<file path="src/rtl/present_pkg.sv">
// rtl/present_pkg.sv - PRESENT-80 constants, state encoding and key/permutation helpers
package present_pkg;

   localparam int ROUNDS = 31;

   localparam logic [3:0] SBOX [16] = '{
      4'hC, 4'h5, 4'h6, 4'hB, 4'h9, 4'h0, 4'hA, 4'hD,
      4'h3, 4'hE, 4'hF, 4'h8, 4'h4, 4'h7, 4'h1, 4'h2
   };

   localparam logic [3:0] SBOX_INV [16] = '{
      4'h5, 4'hE, 4'hF, 4'h8, 4'hC, 4'h1, 4'h2, 4'hD,
      4'hB, 4'h4, 4'h6, 4'h3, 4'h0, 4'h7, 4'h9, 4'hA
   };

   typedef enum logic [2:0] {
      IDLE,
      KEXP,
      WHITEN,
      DEC,
      DONE
   } state_t;

   // Output bit i takes input bit 16*(i mod 4) + i/4; pure wiring.
   function automatic logic [63:0] inv_player(input logic [63:0] din);
      logic [63:0] dout;
      dout = '0;
      for (int i = 0; i < 64; i++) begin
         dout[i] = din[16 * (i % 4) + (i / 4)];
      end
      return dout;
   endfunction

   // Forward schedule: rotate left by 61, S-box on the top nibble, counter into K[19:15].
   function automatic logic [79:0] key_update_fwd(input logic [79:0] k, input logic [4:0] rc);
      logic [79:0] r;
      r = {k[18:0], k[79:19]};
      r[79:76] = SBOX[r[79:76]];
      r[19:15] = r[19:15] ^ rc;
      return r;
   endfunction

   // Exact inverse of key_update_fwd for the same counter value.
   function automatic logic [79:0] key_update_inv(input logic [79:0] k, input logic [4:0] rc);
      logic [79:0] r;
      r = k;
      r[19:15] = r[19:15] ^ rc;
      r[79:76] = SBOX_INV[r[79:76]];
      return {r[60:0], r[79:61]};
   endfunction

endpackage

</file>
<file path="src/rtl/present_inv_sbox_layer.sv">
// rtl/present_inv_sbox_layer.sv - 16 parallel PRESENT inverse S-box lookups
module present_inv_sbox_layer
   import present_pkg::*;
(
   input  logic [63:0] data_i,
   output logic [63:0] data_o
);

   // Each nibble is substituted independently.
   always_comb begin
      data_o = '0;
      for (int n = 0; n < 16; n++) begin
         data_o[4 * n +: 4] = SBOX_INV[data_i[4 * n +: 4]];
      end
   end

endmodule

</file>
<file path="src/rtl/present80_decrypt_core.sv">
// rtl/present80_decrypt_core.sv - iterative PRESENT-80 decryption, one round per clock
module present80_decrypt_core
   import present_pkg::*;
#(
   parameter int ROUNDS = present_pkg::ROUNDS
) (
   input  logic        clk,
   input  logic        rst_n,
   input  logic        start,
   input  logic [79:0] key,
   input  logic [63:0] ciphertext,
   output logic        busy,
   output logic        done,
   output logic [63:0] plaintext
);

   localparam logic [4:0] RC_LAST = 5'(ROUNDS);

   state_t      state_q;
   state_t      state_d;
   logic [79:0] key_q;
   logic [63:0] data_q;
   logic [4:0]  rc_q;
   logic [63:0] plaintext_q;

   logic [79:0] key_prev;
   logic [63:0] invp_out;
   logic [63:0] invs_out;
   logic [63:0] round_res;

   // Round datapath: inverse key step runs beside InvP -> InvS -> XOR.
   always_comb begin
      key_prev  = key_update_inv(key_q, rc_q);
      invp_out  = inv_player(data_q);
      round_res = invs_out ^ key_prev[79:16];
   end

   present_inv_sbox_layer u_inv_sbox (
      .data_i (invp_out),
      .data_o (invs_out)
   );

   // FSM state register.
   always_ff @(posedge clk or negedge rst_n) begin
      if (!rst_n) begin
         state_q <= IDLE;
      end else begin
         state_q <= state_d;
      end
   end

   // FSM next-state: key expansion, whitening, then the inverse rounds.
   always_comb begin
      state_d = state_q;
      case (state_q)
         IDLE:    if (start) state_d = KEXP;
         KEXP:    if (rc_q == RC_LAST) state_d = WHITEN;
         WHITEN:  state_d = DEC;
         DEC:     if (rc_q == 5'd1) state_d = DONE;
         DONE:    state_d = IDLE;
         default: state_d = IDLE;
      endcase
   end

   // FSM outputs.
   always_comb begin
      busy = (state_q != IDLE);
      done = (state_q == DONE);
   end

   // Key register, cipher state, round counter and result register.
   always_ff @(posedge clk or negedge rst_n) begin
      if (!rst_n) begin
         key_q       <= '0;
         data_q      <= '0;
         rc_q        <= '0;
         plaintext_q <= '0;
      end else begin
         case (state_q)
            IDLE: begin
               if (start) begin
                  key_q  <= key;
                  data_q <= ciphertext;
                  rc_q   <= 5'd1;
               end
            end
            KEXP: begin
               key_q <= key_update_fwd(key_q, rc_q);
               // Counter parks at the last round so DEC starts from it.
               rc_q  <= (rc_q == RC_LAST) ? RC_LAST : rc_q + 5'd1;
            end
            WHITEN: begin
               data_q <= data_q ^ key_q[79:16];
            end
            DEC: begin
               key_q  <= key_prev;
               data_q <= round_res;
               rc_q   <= rc_q - 5'd1;
               if (rc_q == 5'd1) begin
                  plaintext_q <= round_res;
               end
            end
            default: begin
            end
         endcase
      end
   end

   assign plaintext = plaintext_q;

endmodule
</file>
<file path="config.mk">
export PLATFORM = asap7
export DESIGN_NAME = present80_decrypt_core
export DESIGN_NICKNAME = d
export VERILOG_FILES = /design/src/rtl/present_pkg.sv /design/src/rtl/present_inv_sbox_layer.sv /design/src/rtl/present80_decrypt_core.sv
export SDC_FILE = /design/constraint.sdc
export NUM_CORES = 1
export LEC_CHECK = 0
export BUFFER_PORTS_ARGS = -buffer_cell BUFx4_ASAP7_75t_R
export CAP_MARGIN = 10
export CORE_UTILIZATION = 59
export CORNER = BC
export DETAILED_ROUTE_END_ITERATION = 7
export PLACE_DENSITY = 0.82
export SYNTH_ARGS = -nofsm -noshare
export SYNTH_HDL_FRONTEND = slang
export SYNTH_SLANG_ARGS = --single-unit
</file>
<file path="constraint.sdc">
# times in ps, capacitances in fF
create_clock -name clk -period 260 [get_ports clk]
set_input_delay 39 -clock clk [delete_from_list [all_inputs] [get_ports clk]]
set_output_delay 39 -clock clk [all_outputs]
set_load 3 [all_outputs]
</file>
==> key figures, run 1 <==
STA
  – # setup viols final: 0
  – Fmax: 3920 MHz
  – Worst-Margin Slew: 144 ps
  – Tcrit/Tclk final: 98.0%
  – Fin Hold WS: 5.01 ps
  – RSZ-0062 raised after global routing: no
  – Fin. max-slew vios: 0
  – Setup TNS: 0 ps
  – Slew margin rel.: 54.9%
  – Final Hold Viols: 0
  – Skew final: 6.24 ps
  – Setup ws final: 5.11 ps
  – Final min period: 255 ps

Placed design
  – Post-Place Cells: 2215
  – Routability cong.: 0.640
  – Pre-CTS setup slack: 25.7 ps
  – Input/output buffers: 212
  – Post-detail-place hpwl: 5.31 mm

Route
  – M4 routed WL: 1.36 mm
  – 1st-iter DRT viols: 841
  – Routed M3 length: 3.54 mm
  – Via density: 8.38
  – Vias after detailed routing: 20447
  – DRC: 0
  – DR pass1 iterations: 6
  – WL M2: 2.07 mm
  – ANT nets after route: 0
  – WL final: 7.24 mm
  – Max layer used: M6
  – WL/cell: 2.97 um

Final layout
  – Commonest non-fill, non-tap cell in the layout: AO21x1
  – Finished Layout Cells: 2440
  – Nets: 2424
  – Layout cell share with drive strength beyond 1: 40.4%
  – Most frequent cells in the layout: AO21x1, DFFASRHQNx1, TIEHIx1, BUFx4
  – Antenna cell count: 0
  – Area grow syn2layout: 19.3%

Die
  – Chip width: 22.0 um
  – Io pins: 213
  – Die area: 484 um^2
  – Die height: 22.0 um
  – Initial Util: 60.1%
  – Row count: 73
  – Core area: 393 um^2

Synthesis
  – Syn avg cell area: 0.132 um^2
  – #FFs+latches synth: 216
  – Top FF cell, synth: DFFASRHQNx1
  – Post-synth ARST share: 100%
  – Synthesized area: 236 um^2
  – Seq/Total Area, Yosys: 34.7%
  – Synth unique cells: 40
  – Post-Synthesis Cells: 1785
  – Syn. warnings: 1

Clocking
  – Clock root buffer: BUFx4
  – Clock Latency Late Sink: 77 ps
  – Clock sink count: 216
  – Num CTS Buffers: 26
  – Clock Tree Buf Depth: 3
  – H-Tree Depth: 1
  – CTS tree: built
  – Clock-pin slew on the worst setup and hold paths: 14 ps

Global route
  – Global-route wire length before repair: 10.4 mm
  – Largest net degree at the start of global routing: 80
  – Total gr overflow: 0
  – GRT Total Usage: 17.5%
  – Vias in the first global route: 17756

Worst setup path
  – Worst Setup Start Kind: register
  – R2r setup slk: 5 ps
  – Worst path max stage delay: 49 ps
  – Crit. End Element: register
  – Worst R2R End: plaintext[41]
  – CP required: 319 ps
  – CP Class: register to register
  – Critical path cell sequence: INVx3, BUFx6f, BUFx3, AND3x2, BUFx6f, AO21x1, OA21x2
  – CP dominant cell by count: BUFx6f
  – Number of cells on the worst reg-to-reg path: 7
  – Max Fanout on Critical Path: 59
  – Worst path slowest cell: DFFASRHQNx1
  – FF-to-FF Start: state_q[1]
  – Worst EP arrival: 314 ps

Hold path
  – HP Class: input pin to async pin

Run status
  – Outcome: complete, no violations

Power
  – Worst vdd ir: 0.0115 V
  – Overall Power: 10.5 mW
  – Power Density: 37300 nW/um^2
  – LEAKAGE: 157 nW

Flow run
  – Max_cap viols: 0
[stage by stage]
step           area [um^2]  util (%)
2_1_floorplan          245         -
3_3_place_gp           261      66.6
3_5_place_dp           261      66.6
4_1_cts                281      71.5
5_1_grt                281      71.7
6_report               281      71.7
[logic make-up after synthesis]
| group | count (synthesis) | share of synthesized area (%) |
|---|---|---|
| xor+xnor | 154 | 10.6 |
| flops | 216 | 34.7 |
| other cells | 1 | 0.0185 |
| compound gates | 734 | 33.3 |
| buf+inv | 390 | 10.3 |
| fa+ha+maj | 4 | 0.223 |
| simple gates | 286 | 10.8 |
[power by group]
part           internal, mW  switching, mW  total, mW
Clock                 0.624          0.470       1.09
Sequential             1.78           1.07       2.85
Combinational          3.74           2.80       6.54
Total                  6.14           4.34       10.5
[cell usage after synthesis, types with 4 or more instances]
cell type      n  area (um^2)
AO21x1       323         28.3
OR2x2         14         1.22
AND2x2        56         4.90
AO32x1        89         10.4
DFFASRHQNx1  216         81.9
AND3x1        58         5.07
MAJx2          4        0.525
XNOR2x2       87         14.0
NOR2x1        24         2.10
AOI221x1       9         1.84
OA211x2       86         10.0
INVx1        187         8.18
AOI21x1       12         1.40
OR3x1         37         3.24
BUFx3         51         4.46
BUFx2        119         8.68
BUFx4f         5        0.583
AO222x2        5        0.875
NAND2x1       88         7.70
OAI21x1        8        0.933
AO221x1       60         8.75
AOI211x1      20         3.50
OA21x2       116         11.8
XNOR2x1       14         2.45
XOR2x2        52         8.34
BUFx6f         9         1.31
INVx2         18         1.05
[worst max-delay path: cells and delay by family, from the launching register on]
kind / cells / cell delay, ps
simple gates: 1 / 40
compound gates: 2 / 37
buf+inv: 4 / 70
flops: 1 / 49
[per-layer routing]
metal,vias to the layer above,global-route usage (%)
M1,7007,-
M2,10880,38.9
M3,2280,35.9
M4,274,6.64
M5,6,4.03
M6,0,0
M7,-,0
[worst max path at each step]
stage | slack (ps) | cells after the start | to | from
4_1_cts | 0.7 | 4 | busy | state_q[1]
3_3_place_gp | 31 | 6 | plaintext[5] | state_q[1]
5_1_grt | 1 | 4 | busy | state_q[1]
3_5_place_dp | 26 | 6 | plaintext[43] | state_q[1]
2_1_floorplan | 62 | 7 | plaintext[52] | state_q[0]
6_report | 5 | 7 | plaintext[41] | state_q[1]
[state kept, by name, summed over array words and instances, names as in the netlist]
name / flops
key_q: 80
data_q: 64
plaintext: 64
rc_q: 5
state_q: 3
[timing repair]
| action | 4_1_cts | 5_1_grt |
|---|---|---|
| hold buffers | 171 | 3 |
| endpoints found under the hold margin | 161 | 3 |
| setup buffers | 3 | 2 |
| endpoints found under the setup margin | 2 | 1 |
| pin swaps | 0 | 1 |
| gates resized for setup | 1 | 1 |
| cloned | 0 | 1 |
[area by class of cell]
class	instances	area, um^2
Inverter	206	9.35
Fill cell	2004	111
Tie cell	216	9.45
Multi-Input combinational cell	1178	130
Sequential cell	216	81.9
Timing Repair Buffer	433	40.3
Tap cell	146	4.26
Clock buffer	45	6.55
Note: power is estimated with default switching activity, not from simulation.
==> inputs of run 2 (changes only) <==
Settings changed: ABC_AREA set to 1, PLACE_DENSITY 0.82 to 0.81.
==> key figures, run 2 <==
Final layout
  – Largest register FFs: 80
  – Layout cell share with drive strength beyond 1: 33.9%
  – Commonest non-fill, non-tap cell in the layout: NOR2x1
  – Most frequent cells in the layout: NOR2x1, INVx1, AOI21x1, DFFASRHQNx1, TIEHIx1
  – Area grow syn2layout: 18.5%
  – Largest Register: key_q
  – Final core utilization: 70.8%
  – Antenna cell count: 0
  – Nets: 2763

Hold path
  – Hold depth: 5
  – Worst Hold End: data_q[39]
  – HP Class: input pin to register
  – Min-delay src: ciphertext[39]

Synthesis
  – Most instantiated cells after synthesis: NOR2x1, INVx1, AOI21x1
  – Most frequent cell after synthesis: NOR2x1
  – Top FF cell, synth: DFFASRHQNx1
  – Synthesized area: 267 um^2
  – Syn. warnings: 1
  – Synth unique cells: 32
  – #FFs+latches synth: 216
  – Post-Synthesis Cells: 2101
  – Post-synth ARST share: 100%
  – Seq/Total Area, Yosys: 30.7%
  – Area leader, netlist: DFFASRHQNx1
  – Synth area leaders: DFFASRHQNx1, AOI21x1, NOR2x1, OAI21x1, XOR2x2
  – Share of the synthesized area in the top cell type: 30.7%
  – Syn avg cell area: 0.127 um^2

Die
  – Die area: 541 um^2
  – Chip width: 23.3 um
  – Io pins: 213
  – Core area: 447 um^2
  – Initial Util: 59.7%
  – Die height: 23.3 um
  – Row count: 78

Worst setup path
  – CP required: 322 ps
  – Worst Setup Start Kind: register
  – Worst R2R End: data_q[27]
  – CP Class: register to register
  – Crit. End Element: register
  – Max Fanout on Critical Path: 48
  – Worst EP arrival: 307 ps
  – FF-to-FF Start: state_q[0]
  – Number of cells on the worst reg-to-reg path: 6
  – R2r setup slk: 14 ps

STA
  – RSZ-0062 raised after global routing: no
  – Setup TNS: 0 ps
  – Final min period: 246 ps
  – Skew final: 8.04 ps
  – Tcrit/Tclk final: 94.6%
  – Slew margin rel.: 51.3%
  – Fin. max-slew vios: 0
  – Worst-Margin Slew: 156 ps
  – Final Hold Viols: 0
  – Fmax: 4070 MHz
  – # setup viols final: 0

Clocking
  – Postcts setup bufs: 0
  – Num CTS Buffers: 27
  – Clock-pin slew on the worst setup and hold paths: 13 ps
  – Clock root buffer: BUFx4
  – Clock Tree Buf Depth: 3
  – CTS tree: built
  – Clock sink count: 216
  – H-Tree Depth: 1
  – Clock Latency Late Sink: 79 ps

Global route
  – Total gr overflow: 0
  – Largest net degree at the start of global routing: 57
  – GRT Total Usage: 16.7%
  – Global-route wire length before repair: 11.1 mm
  – Vias in the first global route: 19198

Route
  – Vias after detailed routing: 21439
  – 1st-iter DRT viols: 447
  – DR pass1 iterations: 4
  – WL final: 7.54 mm
  – Via density: 7.69
  – DRC: 0
  – ANT nets after route: 0
  – WL/cell: 2.71 um

Placed design
  – Input/output buffers: 212
  – Post-detail-place hpwl: 5.83 mm
  – Routability cong.: 0.646

Run status
  – Outcome: complete, no violations

Flow run
  – Max_cap viols: 0
-- run 2: changes by cell type after synthesis, moves of 53 or more --
cell	change
AOI21x1	+205
NOR2x1	+252
OA211x2	-86
INVx1	+53
AO21x1	-295
NAND2x1	+89
OAI21x1	+195
XOR2x2	+61
XNOR2x2	-66
AND2x2	+130
AO221x1	-59
AOI22x1	+63
-- run 2: logic make-up after synthesis --
| group | after synthesis | synth area share (%) |
|---|---|---|
| AO/OA/AOI/OAI | 660 | 29.5 |
| XOR/XNOR | 134 | 8.05 |
| buffers and inverters | 413 | 8.76 |
| flip-flops | 216 | 30.7 |
| other | 1 | 0.0164 |
| AND/OR/NAND/NOR | 677 | 22.9 |
-- run 2: critical path, stage by stage, from the launching register on --
cell,delay (ps)
DFFASRHQNx1,54
INVx2,18
NAND2x2,15
NOR2x2,19
BUFx6f,29
OAI21x1,34
AOI21x1,13
-- run 2: final cells by class --
cell class | instances | area [um^2]
clock buffer | 43 | 7.16
clock inverter | 2 | 0.146
fill | 2241 | 131
inverter | 242 | 10.6
multi-input combinational | 1471 | 162
sequential | 216 | 81.9
tap | 156 | 4.55
tie | 216 | 9.45
timing repair buffer | 442 | 40.7
-- run 2: worst max-delay path by stage --
stage	endpoint	slack [ps]	start
global route	data_q[49]	15	state_q[0]
detailed placement	key_q[45]	36	state_q[0]
finish	data_q[27]	14	state_q[0]
floorplan	data_q[48]	57	state_q[0]
global placement	key_q[45]	38	state_q[0]
CTS	done	22	state_q[2]
-- run 2: metrics by stage --
stage          worst slack [ps]  hold slack, ps  instance area [um^2]  std cells
3_5_place_dp               35.7            39.5                   298       2590
2_1_floorplan              57.4            22.1                   276       2316
4_1_cts                    22.3           0.610                   316       2786
3_3_place_gp               37.5            39.4                   298       2590
5_1_grt                    15.2           0.121                   316       2788
6_report                   14.1            3.66                   316       2788
-- run 2: timing repair --
action,4_1_cts,5_1_grt
hold buffers,151,2
endpoints found under the hold margin,166,2
gates resized for setup,0,0
-- run 2: per-layer routing --
metal  part of all wire, %  track usage, %  up-vias  wire length [um]
M4                      16            4.96      229              1220
M7                       0               0        -                 0
M1                       -               -     7613                 -
M2                      30            37.7    11667              2270
M3                      50            34.8     1930              3770
M5                     3.8            4.10        0               290
M6                       0               0        0                 0
Power of run 2 is not shown: default switching activity piles up to over one toggle a cycle in this logic, so the estimate is an artifact.
==> inputs of run 3 (changes only) <==
Settings changed: BUFFER_PORTS_ARGS -buffer_cell BUFx4_ASAP7_75t_R to -buffer_cell BUFx2_ASAP7_75t_R, CORE_ASPECT_RATIO set to 2.
==> key figures, run 3 (same netlist as run 2, synthesis figures left out) <==
Route
  – 1st-iter DRT viols: 421
  – DR pass1 iterations: 5
  – WL final: 7.55 mm
  – Vias after detailed routing: 20480
  – ANT nets after route: 0
  – Via density: 7.50
  – DRC: 0
  – WL/cell: 2.76 um

Die
  – Die height: 32.1 um
  – Row count: 111
  – Core area: 450 um^2
  – Chip width: 17.0 um
  – Initial Util: 59.3%
  – Die area: 547 um^2
  – Io pins: 213

Final layout
  – Register area: 81.9 um^2
  – Antenna cell count: 0
  – Area grow syn2layout: 13.3%
  – Filler cell count: 2526
  – Nets: 2651
  – Largest register FFs: 80
  – Area of the multi-input gates: 162 um^2
  – Layout cell share with drive strength beyond 1: 30.6%
  – Largest Register: key_q
  – Most frequent cells in the layout: NOR2x1, BUFx2, INVx1, AOI21x1
  – Commonest non-fill, non-tap cell in the layout: NOR2x1

Global route
  – Largest net degree at the start of global routing: 57
  – Grt M4 use: 3.11%
  – Grt M3 use: 37.0%
  – Global-route wire length before repair: 11.0 mm
  – GRT Total Usage: 16.5%
  – Total gr overflow: 0
  – GRT busiest layer: M3
  – M2 usage: 32.9%
  – Vias in the first global route: 18877

Worst setup path
  – Crit. End Element: output port
  – Max Fanout on Critical Path: 42
  – Worst EP arrival: 217 ps
  – Worst Setup Start Kind: register
  – CP Class: register to output port
  – CP required: 221 ps

Clocking
  – Clock Tree Buf Depth: 3
  – Num CTS Buffers: 12
  – Clock sink count: 216
  – H-Tree Depth: 1
  – Clock root buffer: BUFx8
  – CTS tree: built
  – Clock Latency Late Sink: 65 ps
  – Clock-pin slew on the worst setup and hold paths: 19 ps

Placed design
  – Routability cong.: 0.646
  – Post-detail-place hpwl: 6.07 mm
  – Input/output buffers: 212
  – Pre-CTS setup slack: 31.0 ps

STA
  – Skew final: 7.48 ps
  – Tcrit/Tclk final: 98.4%
  – Worst-Margin Slew: 247 ps
  – Setup TNS: 0 ps
  – Final Hold Viols: 0
  – Fin. max-slew vios: 0
  – Final min period: 256 ps
  – Slew margin rel.: 22.7%
  – RSZ-0062 raised after global routing: no
  – Fmax: 3910 MHz
  – Setup ws final: 4.28 ps
  – # setup viols final: 0

Flow run
  – Max_cap viols: 0

Hold path
  – HP Class: input pin to register

Run status
  – Outcome: complete, no violations
## run 3: changes by cell type in the layout (fill, tap and decap cells not counted), sizes merged
cell	change
BUF	-122
INV	-1
## run 3: repair_timing
item,in CTS,in global routing
endpoints found under the setup margin,1,1
resized for setup,2,0
cloned,0,0
pin swaps,0,1
hold buffers,42,13
endpoints found under the hold margin,57,13
setup buffers,1,0
## run 3: metrics by stage
step           instance area [um^2]  util, %  hold slack (ps)  instances
5_1_grt                         302     67.2           0.0869       2731
6_report                        302     67.2            0.811       2731
4_1_cts                         301     67.0           0.0405       2718
2_1_floorplan                   276        -             22.1       2316
3_5_place_dp                    294     65.3             39.8       2656
3_3_place_gp                    294     65.3             39.1       2656
## run 3: path summary, 6_finish.rpt
| kind | from | endpoint | slack (ps) | cells past startpoint |
|---|---|---|---|---|
| setup reg to reg | state_q[0] | data_q[1] | 8 | 7 |
| setup / recovery | state_q[2] | busy | 4 | 4 |
| min in group asynchronous | rst_n | data_q[63] | 11 | 3 |
| hold / removal | ciphertext[14] | data_q[14] | 0.8 | 4 |
| max in group asynchronous | rst_n | key_q[33] | 118 | 4 |
| hold reg to reg | plaintext[24] | plaintext[24] | 39 | 1 |
## run 3: routing by layer
layer | vias up | routed length (um)
M2 | 11311 | 2050
M4 | 188 | 918
M7 | - | 25
M6 | 4 | 0
M5 | 6 | 501
M1 | 7378 | -
M3 | 1593 | 4050
## run 3: layout make-up
| type | count | share of cell area (%) |
|---|---|---|
| Inverter | 242 | 3.51 |
| Clock buffer | 18 | 1.49 |
| Sequential cell | 216 | 27.1 |
| Multi-Input combinational cell | 1471 | 53.5 |
| Tie cell | 216 | 3.12 |
| Tap cell | 222 | 2.14 |
| Clock inverter | 1 | 0.0241 |
| Timing Repair Buffer | 345 | 9.12 |
## run 3: critical path: stages, from the launching register on
cell         delay, ps
DFFASRHQNx1         54
AND2x4              23
BUFx4f              29
NAND2x1             23
BUFx2               21
Power of run 3 is left out for the same reason.
